### src/rtl/rkey_store_ctrl_pkg.sv
// rkey_store_ctrl_pkg: shared types and sizes for the AES round-key store.
package rkey_store_ctrl_pkg;
  typedef enum logic [1:0] {IDLE, LOAD, READY} rks_state_t;
  typedef logic [127:0] rkey_t;
  localparam int RK_AW = 4;
endpackage

### src/rtl/rkey_store_ctrl_xram.sv
// xram_16x64: 16x64 storage with synchronous write and combinational read.
module xram_16x64
  import rkey_store_ctrl_pkg::*;
(
  input  logic             clk,
  input  logic             wr_i,
  input  logic [RK_AW-1:0] wr_addr_i,
  input  logic [63:0]      wr_data_i,
  input  logic [RK_AW-1:0] rd_addr_i,
  output logic [63:0]      rd_data_o
);
  logic [63:0] mem_q [2**RK_AW];
  always_ff @(posedge clk) if (wr_i) mem_q[wr_addr_i] <= wr_data_i;
  assign rd_data_o = mem_q[rd_addr_i];
endmodule

### src/rtl/rkey_store_ctrl.sv
// rkey_store_ctrl: sequences in-order round-key writes and serves registered reads.
module rkey_store_ctrl
  import rkey_store_ctrl_pkg::*;
#(
  parameter int NUM_RK = 11,
  parameter int AW     = RK_AW,
  parameter int DW     = 128
) (
  input  logic          clk,
  input  logic          rst,
  input  logic          key_start_i,
  input  logic          kx_valid_i,
  input  logic [DW-1:0] kx_data_i,
  output logic          kx_ready_o,
  input  logic          rd_req_i,
  input  logic [AW-1:0] rd_idx_i,
  output logic          rd_stall_o,
  output logic          rd_valid_o,
  output logic [DW-1:0] rd_data_o,
  output logic          rd_err_o,
  output logic          keys_ready_o
);
  localparam logic [AW:0] NRK  = (AW+1)'(NUM_RK);
  localparam logic [AW:0] LAST = (AW+1)'(NUM_RK - 1);
  rks_state_t      state_q;
  logic [AW:0]     wr_cnt_q;
  logic            rd_valid_q, rd_err_q;
  logic [DW-1:0]   rd_data_q;
  logic [DW/2-1:0] ram_hi, ram_lo;
  logic            in_rng, hit, wr_en;
  assign in_rng = {1'b0, rd_idx_i} < NRK;
  // a key is readable only once its write has landed, so same-cycle write+read stalls
  assign hit    = rd_req_i & ({1'b0, rd_idx_i} < wr_cnt_q) & in_rng & ~key_start_i;
  assign wr_en  = kx_valid_i & (state_q == LOAD) & ~key_start_i;
  assign rd_stall_o   = rd_req_i & ~hit & in_rng;
  assign kx_ready_o   = state_q == LOAD;
  assign keys_ready_o = state_q == READY;
  assign rd_valid_o   = rd_valid_q;
  assign rd_data_o    = rd_data_q;
  assign rd_err_o     = rd_err_q;
  xram_16x64 u_ram_hi (
    .clk(clk), .wr_i(wr_en), .wr_addr_i(wr_cnt_q[AW-1:0]), .wr_data_i(kx_data_i[DW-1:DW/2]),
    .rd_addr_i(rd_idx_i), .rd_data_o(ram_hi)
  );
  xram_16x64 u_ram_lo (
    .clk(clk), .wr_i(wr_en), .wr_addr_i(wr_cnt_q[AW-1:0]), .wr_data_i(kx_data_i[DW/2-1:0]),
    .rd_addr_i(rd_idx_i), .rd_data_o(ram_lo)
  );
  always_ff @(posedge clk) begin
    if (rst) begin
      state_q    <= IDLE;
      wr_cnt_q   <= '0;
      rd_valid_q <= 1'b0;
      rd_data_q  <= '0;
      rd_err_q   <= 1'b0;
    end else begin
      rd_valid_q <= hit;
      rd_err_q   <= rd_req_i & ~in_rng;
      if (hit) rd_data_q <= {ram_hi, ram_lo};
      if (key_start_i) begin
        state_q  <= LOAD;
        wr_cnt_q <= '0;
      end else if (wr_en) begin
        wr_cnt_q <= wr_cnt_q + (AW+1)'(1);
        if (wr_cnt_q == LAST) state_q <= READY;
      end
    end
  end
endmodule

### config.mk
export PLATFORM = ihp-sg13g2
export DESIGN_NAME = rkey_store_ctrl
export DESIGN_NICKNAME = d
export VERILOG_FILES = /design/src/rtl/rkey_store_ctrl_pkg.sv /design/src/rtl/rkey_store_ctrl_xram.sv /design/src/rtl/rkey_store_ctrl.sv
export SDC_FILE = /design/constraint.sdc
export NUM_CORES = 2
export LEC_CHECK = 0
export ABC_AREA = 1
export BUFFER_PORTS_ARGS = -buffer_cell sg13g2_buf_2
export CAP_MARGIN = 30
export CORE_MARGIN = 30
export CORE_UTILIZATION = 35
export DETAILED_ROUTE_END_ITERATION = 8
export GPL_TIMING_DRIVEN = 1
export SKIP_LAST_GASP = 1
export SYNTH_ARGS = -nofsm -noshare
export SYNTH_HDL_FRONTEND = slang
export SYNTH_SLANG_ARGS = --single-unit
### constraint.sdc
create_clock -name clk -period 1.4 [get_ports clk]
set_input_delay 0.14 -clock clk [delete_from_list [all_inputs] [get_ports clk]]
set_output_delay 0.14 -clock clk [all_outputs]
set_load 0.1 [all_outputs]
* Word level (Yosys, flattened, before mapping)
Memory sizes are Yosys's and may differ from the RTL's. A register that Yosys moved wholly into a read port is not among the register bits.
Cells that the tools add are included.
** Storage, ports and cells
- Bits in registers :: 9
- RAM bits :: 2048
- Bits of input ports :: 137
- Output and inout port bits :: 133
- Word-level logic and storage cells :: 34
- Memories kept :: 2
** Operators by class
- $add $sub $neg :: 1
- Magnitude comparators :: 2
- Equality and inequality tests :: 3
- Multiplexer cells :: 5
- Bitwise gates (word level) :: 11
- Reductions and logical operators :: 5
** Memories
- u_ram_hi.mem_q :: depth 16, bits a word 64, rd ports 1, clocked after Yosys merged registers in 1, write ports 1, line rkey_store_ctrl_xram.sv:12 : logic [63:0] mem_q [2**RK_AW];
- u_ram_lo.mem_q :: depth 16, bits a word 64, rd ports 1, clocked after Yosys merged registers in 1, write ports 1, line rkey_store_ctrl_xram.sv:12
** Operators with widths (count)
- $and 1x1->1 :: 8
- $add 5x1->5 const B :: 1
- $eq 5x4->1 const B :: 1
- $lt 4x5->1 :: 1
- $mux 1 :: 5
- $lt 4x4->1 const B :: 1
- $reduce_and 2->1 :: 2
- $reduce_bool 2->1 :: 2
- $not 1->1 :: 3
- $eq 2x1->1 const B :: 1
- $eq 2x2->1 const B :: 1
- $reduce_or 2->1 :: 1

* Longest topological paths before layout
- Depth in word-level cells :: 7
- Depth in mapped cells :: 14
- Mapped depth without buffers :: 10

* Hierarchy
A second synthesis with hierarchy kept.
** Unflattened totals
- Cells, all modules :: 13063
- Area total of the unflattened synthesis :: 209024.3 um^2
** By module, submodules not included
- xram_16x64 (u_ram_lo) :: instances 1, cells an instance 6093, area each 98133.6 um^2
- xram_16x64 (u_ram_hi) :: instances 1, cells an instance 6076, area each 97926.8 um^2
- rkey_store_ctrl :: instances 1, cells an instance 894, area each 12963.9 um^2

* Least setup slack after synthesis
Ideal clock, no wire load.
- Path type :: reg2reg
- Start :: register state_q[0]
- End :: memory u_ram_hi.mem_q[7][0]
- Setup time :: 128 ps
- Data arrival time :: 1385 ps
- Required time :: 1272 ps
- Setup slack :: -113 ps
- Cell stages (with the launch flop) :: 12
- Path buffers :: 5
- Clock period less this slack :: 1513 ps
- Cell sequence :: dfrbpq_1 inv_2 nor2_2 nand3_1 buf_4 nor2_2 buf_8 nand3_1 buf_4 buf_16 buf_16 o21ai_1
** Between the ends
- Cells in the longest elaborated chain, start to end :: 5
** RTL lines
- start, declared :: line rkey_store_ctrl.sv:25 : rks_state_t state_q;
- start signal, assigned :: line rkey_store_ctrl.sv:51 : state_q <= IDLE;
- start signal, assigned :: line rkey_store_ctrl.sv:61 : state_q <= LOAD;
- start signal, assigned :: line rkey_store_ctrl.sv:65 : if (wr_cnt_q == LAST) state_q <= READY;
- $eq 2x1->1
- via kx_ready_o :: line rkey_store_ctrl.sv:14 : output logic kx_ready_o,
- $and 1x1->1 (2 in a row) :: line rkey_store_ctrl.sv:34 : assign wr_en = kx_valid_i & (state_q == LOAD) & ~key_start_i;
- $mux 1 :: line rkey_store_ctrl_xram.sv:13 : always_ff @(posedge clk) if (wr_i) mem_q[wr_addr_i] <= wr_data_i;
- $mux 1 (not written as such) :: line rkey_store_ctrl_xram.sv:13
- end, declared :: line rkey_store_ctrl_xram.sv:12
The timed path passes the listed nets, and every way through them passes these cells.

* Worst setup path after layout
- Start :: input key_start_i
- End :: output rd_stall_o
** Between the ends
- Cells in the longest elaborated chain, start to end :: 5
** RTL lines
- start, declared :: line rkey_store_ctrl.sv:11 : input logic key_start_i,
- $not 1->1 :: line rkey_store_ctrl.sv:33 : assign hit = rd_req_i & ({1'b0, rd_idx_i} < wr_cnt_q) & in_rng & ~key_start_i;
- $and 1x1->1 :: line rkey_store_ctrl.sv:33
- $not 1->1 :: line rkey_store_ctrl.sv:35 : assign rd_stall_o = rd_req_i & ~hit & in_rng;
- $and 1x1->1 (2 in a row) :: line rkey_store_ctrl.sv:35
- end, declared :: line rkey_store_ctrl.sv:17 : output logic rd_stall_o,
Every way passes these cells.

==> reports/qor.log <==
[flow_run] total of max-cap violations 0
[run_status] outcome finished with violations
[yosys] mapped cell area 0.208 mm²
[sta] clock period minus final worst setup slack 1.71 ns
[critical_path] critical path launch point key_start_i
[critical_path] slowest stage delay, CP 0.46 ns
[routing] final routed DRC violation total 0
[die] site row count 203
[sta] pin slew with the least headroom to its limit 0.363 ns
[sta] number of max-slew violations in the final report 0
[routing] WL Metal2 229000 µm
[layout] commonest non-fill, non-tap cell in the layout sg13g2_nand2_1
[critical_path] startpoint kind of the worst setup timing path primary input
[die] core area 0.591 mm²
[routing] Antenna Violating Nets Remaining 0
[grt] wire length of the first global-routing pass 648000 µm
[yosys] instance count of the mapped netlist 12770
[layout] antenna diode count 0
[critical_path] maximum fanout along the worst path 3
[sta] final worst path period share 122%
[die] Tapcells 0
[placed_design] PortBufs 269
[layout] final-stage net count 16902
[yosys] top cells by area, synth sg13g2_dfrbpq_1 (51%), sg13g2_nand2_1 (10%), sg13g2_o21ai_1 (9.5%)
[power_and_ir_drop] total power density per cell area 606 mW/mm²
[die] die area 0.690 mm²
[yosys] fraction of the yosys area taken by sequential cells 51.5%
[sta] RSZ-0062 raised after global routing true
[grt] vias in the first global route 90774
[die] overall die height 831 µm
[layout] Sequential Area 0.107 mm²
[power_and_ir_drop] total power draw 154 mW
[placed_design] hpwl dp 328000 µm
[run_status] violations in the final reports max-fanout violations, negative setup slack
[power_and_ir_drop] switching pwr 25.1 mW
[routing] first-pass iteration count of the detailed router 5
[yosys] warning count from the yosys run 1
[routing] amount of wire on Metal3 after detailed routing 197000 µm
[yosys] cell type contributing the most total cell area after synthesis sg13g2_dfrbpq_1
[yosys] post-synthesis share of cell area spent on xor and xnor gates 0.00698%
[critical_path] reg-to-reg startpoint state_q[0]
[routing] initial detailed-routing violation count 3649
[layout] most frequent cells in the layout sg13g2_nand2_1 (2861), sg13g2_tiehi (2185), sg13g2_o21ai_1 (2184)
[sta] Highest Clock Rate 583 MHz
[power_and_ir_drop] largest voltage drop on the vdd net 38.7 mV
[sta] max-fanout violation count 4
[worst_hold_path] hold path startpoint kx_data_i[37]
[layout] area of the multi-input gates 0.0754 mm²
[critical_path] WS Path Type in2out
[sta] worst-case setup margin in the final layout -0.314 ns
[sta] relative max-transition margin 85.5%
[power_and_ir_drop] Comb pwr share 4.9%
[sta] clock skew 0.0191 ns
[clocking] Max Root-Sink Buffers 4
[power_and_ir_drop] share of power burned in registers 55.7%
[grt] largest net degree at the start of global routing 17
[yosys] area share of the largest cell type after synthesis 51.5%
[critical_path] critical-path cell list buf_2 > dlygate4sd3_1 > inv_1 > buf_1 > nand4_1 > nand2b_1 > buf_8 > buf_8 > and3_2 > buf_16
[sta] total of endpoints with negative setup slack in the final report 1632
[clocking] Clock transition at path regs 0.02 ns
[critical_path] data required time at the worst endpoint 1.26 ns
[critical_path] slowest stage cell, crit path sg13g2_dlygate4sd3_1
[yosys] synthesized area divided by synthesized cell count 16.3 µm²
[clocking] Inserted Clock Buffers 343
[critical_path] cell mode on critical path sg13g2_buf_8
[power_and_ir_drop] share of power burned in the clock network 39.4%
[clocking] TritonCTS clock tree done
[routing] final wirelength 433000 µm
[sta] hold violation total from the final report 0
[grt] GRT Total Usage 7.77%
[power_and_ir_drop] Static Leakage 22700 nW
[power_and_ir_drop] share of total power consumed by net switching 16.3%
[clocking] total number of H-tree levels 6
[grt] gr ovfl total 0
[clocking] buffer type at the clock tree root sg13g2_buf_16
[placed_design] Routability Congestion 0.479
[clocking] # clock sinks 2185
[yosys] multiplexer share of the synthesized area 0%
[clocking] clock insertion delay at the later pin of the skew report 0.49 ns
[yosys] largest family of logic cells by synthesized area simple AND/OR/NAND/NOR gates
[routing] overall via count from detail_route 89343
[yosys] Yosys cell types 28
[die] # IOs 270
[grt] initial antenna violation count 3
[routing] detailed-route vias per instance 5.31
[critical_path] type of element capturing the critical path output port
[layout] core occupancy in the finished layout 43.0%
[yosys] simple-gate share of the synthesized area 24.4%
[layout] fraction of layout cells with a size suffix above 1 14.1%
[power_and_ir_drop] total internal power 129 mW
[critical_path] worst path buffer plus inverter count 7
[worst_hold_path] worst hold path class in2reg
[layout] area growth from synthesis to layout 22.2%
[critical_path] arrival time worst endpoint 1.57 ns
[critical_path] register-to-register setup slack -0.19 ns
[critical_path] CP top delay family buffers and inverters
[routing] Metal4 Routed Length 7440 µm
[yosys] compound-cell area share of the yosys netlist 11.8%
[layout] Fill cells 35528
[die] initial cell density of the core 35.2%
[routing] WL/cell 25.7 µm
[yosys] number of flip-flops and latches in the synthesized netlist 2185
[die] die width 831 µm
[sta] sum of negative setup slack -95.43 ns
[cell type report]
type	count	share of cell area [%]
clock buffers	390	6.96
clock inverters	1	0.00286
inverters	590	1.27
multi-input cells	8898	29.7
flip-flops and latches	2185	42.1
tie cells	2185	6.24
repair buffers	2562	13.7
[Yosys cell counts]
cell type	n
sg13g2_nand2_1	2869
sg13g2_dfrbpq_1	2185
sg13g2_o21ai_1	2184
sg13g2_nand2b_1	1095
sg13g2_nor2_1	1063
sg13g2_inv_1	582
sg13g2_a21oi_1	516
sg13g2_nand3_1	470
sg13g2_buf_8	405
sg13g2_nand3b_1	249
sg13g2_buf_2	213
sg13g2_buf_4	175
sg13g2_buf_16	160
sg13g2_nand2_2	150
sg13g2_buf_1	143
sg13g2_nor2_2	107
sg13g2_nand2b_2	68
sg13g2_nor2b_1	60
sg13g2_nor3_1	60
sg13g2_inv_2	6
sg13g2_inv_4	2
sg13g2_nand4_1	2
sg13g2_a21oi_2	1
sg13g2_a22oi_1	1
sg13g2_and2_1	1
sg13g2_and3_1	1
sg13g2_tiehi	1
sg13g2_xnor2_1	1
[what timing repair did]
item	4_1_cts	5_1_grt
pin swaps	9	3
setup buffers	65	15
hold buffers	168	0
hold endpoints to repair	1152	0
resized for setup	228	66
gates cloned	0	0
setup endpoints to repair	2000	2155
[cells by family (layout without fill, tap and decap cells)]
kind of cell              after synthesis  in the layout
DFF                                  2185           2185
and+or+nand+nor                      6195           6195
buffers and inverters                1686           3543
xor gates and xnor gates                1              1
other                                   1           2185
AOI/OAI and AO/OA                    2702           2702
[state kept, by name (all words and copies together), names as in the netlist]
register,count
rd_err_o,1
state_q,2
rd_data_o,128
wr_cnt_q,5
rd_valid_o,1
u_ram_hi.mem_q,1024
u_ram_lo.mem_q,1024
[final timing paths]
check / to / depth (start not counted)
hold / removal: u_ram_lo.mem_q[15][37] / 4
setup / recovery: rd_stall_o / 10
setup reg to reg: wr_cnt_q[1] / 18
hold reg to reg: u_ram_hi.mem_q[4][36] / 2
[worst reg2reg max path, stage delays in order (launching register included)]
cell             delay [ns]
sg13g2_dfrbpq_1        0.19
sg13g2_inv_2           0.03
sg13g2_nor2_2          0.06
sg13g2_nand3_1         0.08
sg13g2_buf_4           0.10
sg13g2_nor2_2          0.09
sg13g2_buf_2           0.11
sg13g2_buf_1           0.07
sg13g2_buf_1           0.06
sg13g2_buf_1           0.07
sg13g2_buf_1           0.07
sg13g2_buf_1           0.06
sg13g2_buf_1           0.06
sg13g2_buf_1           0.07
sg13g2_buf_1           0.07
sg13g2_buf_1           0.07
sg13g2_buf_1           0.07
sg13g2_nor2_1          0.05
sg13g2_nor3_2          0.08
[per-layer routing]
layer,part of all wire (%),global-route usage (%)
Metal4,1.7,0.0780
Metal3,45,13.2
Metal5,0.0018,0
Metal2,53,18.2
[power by group through the flow]
| stage | Sequential [mW] | Clock, mW | Combinational (mW) |
|---|---|---|---|
| 6_report | 85.7 | 60.7 | 7.54 |
| 5_1_grt | 85.7 | 63.5 | 8.45 |
| 4_1_cts | 85.6 | 61.2 | 7.49 |
| 3_5_place_dp | 86.3 | 0 | 7.11 |
| 3_3_place_gp | 86.3 | 0 | 7.02 |
| 2_1_floorplan | 86.2 | 0 | 4.73 |
[per-stage QoR]
| step | area, µm² | setup slack, ns | hold WS (ns) | cells |
|---|---|---|---|---|
| floorplan | 224000 | -0.113 | 0.227 | 14954 |
| global placement | 230000 | -0.513 | 0.273 | 16155 |
| detailed placement | 231000 | -0.562 | 0.277 | 16177 |
| CTS | 253000 | -0.413 | 0.000370 | 16797 |
| global route | 254000 | -0.428 | 0.0177 | 16811 |
| finish | 254000 | -0.314 | 0.202 | 16811 |
Power figures use the tool's default switching activity.
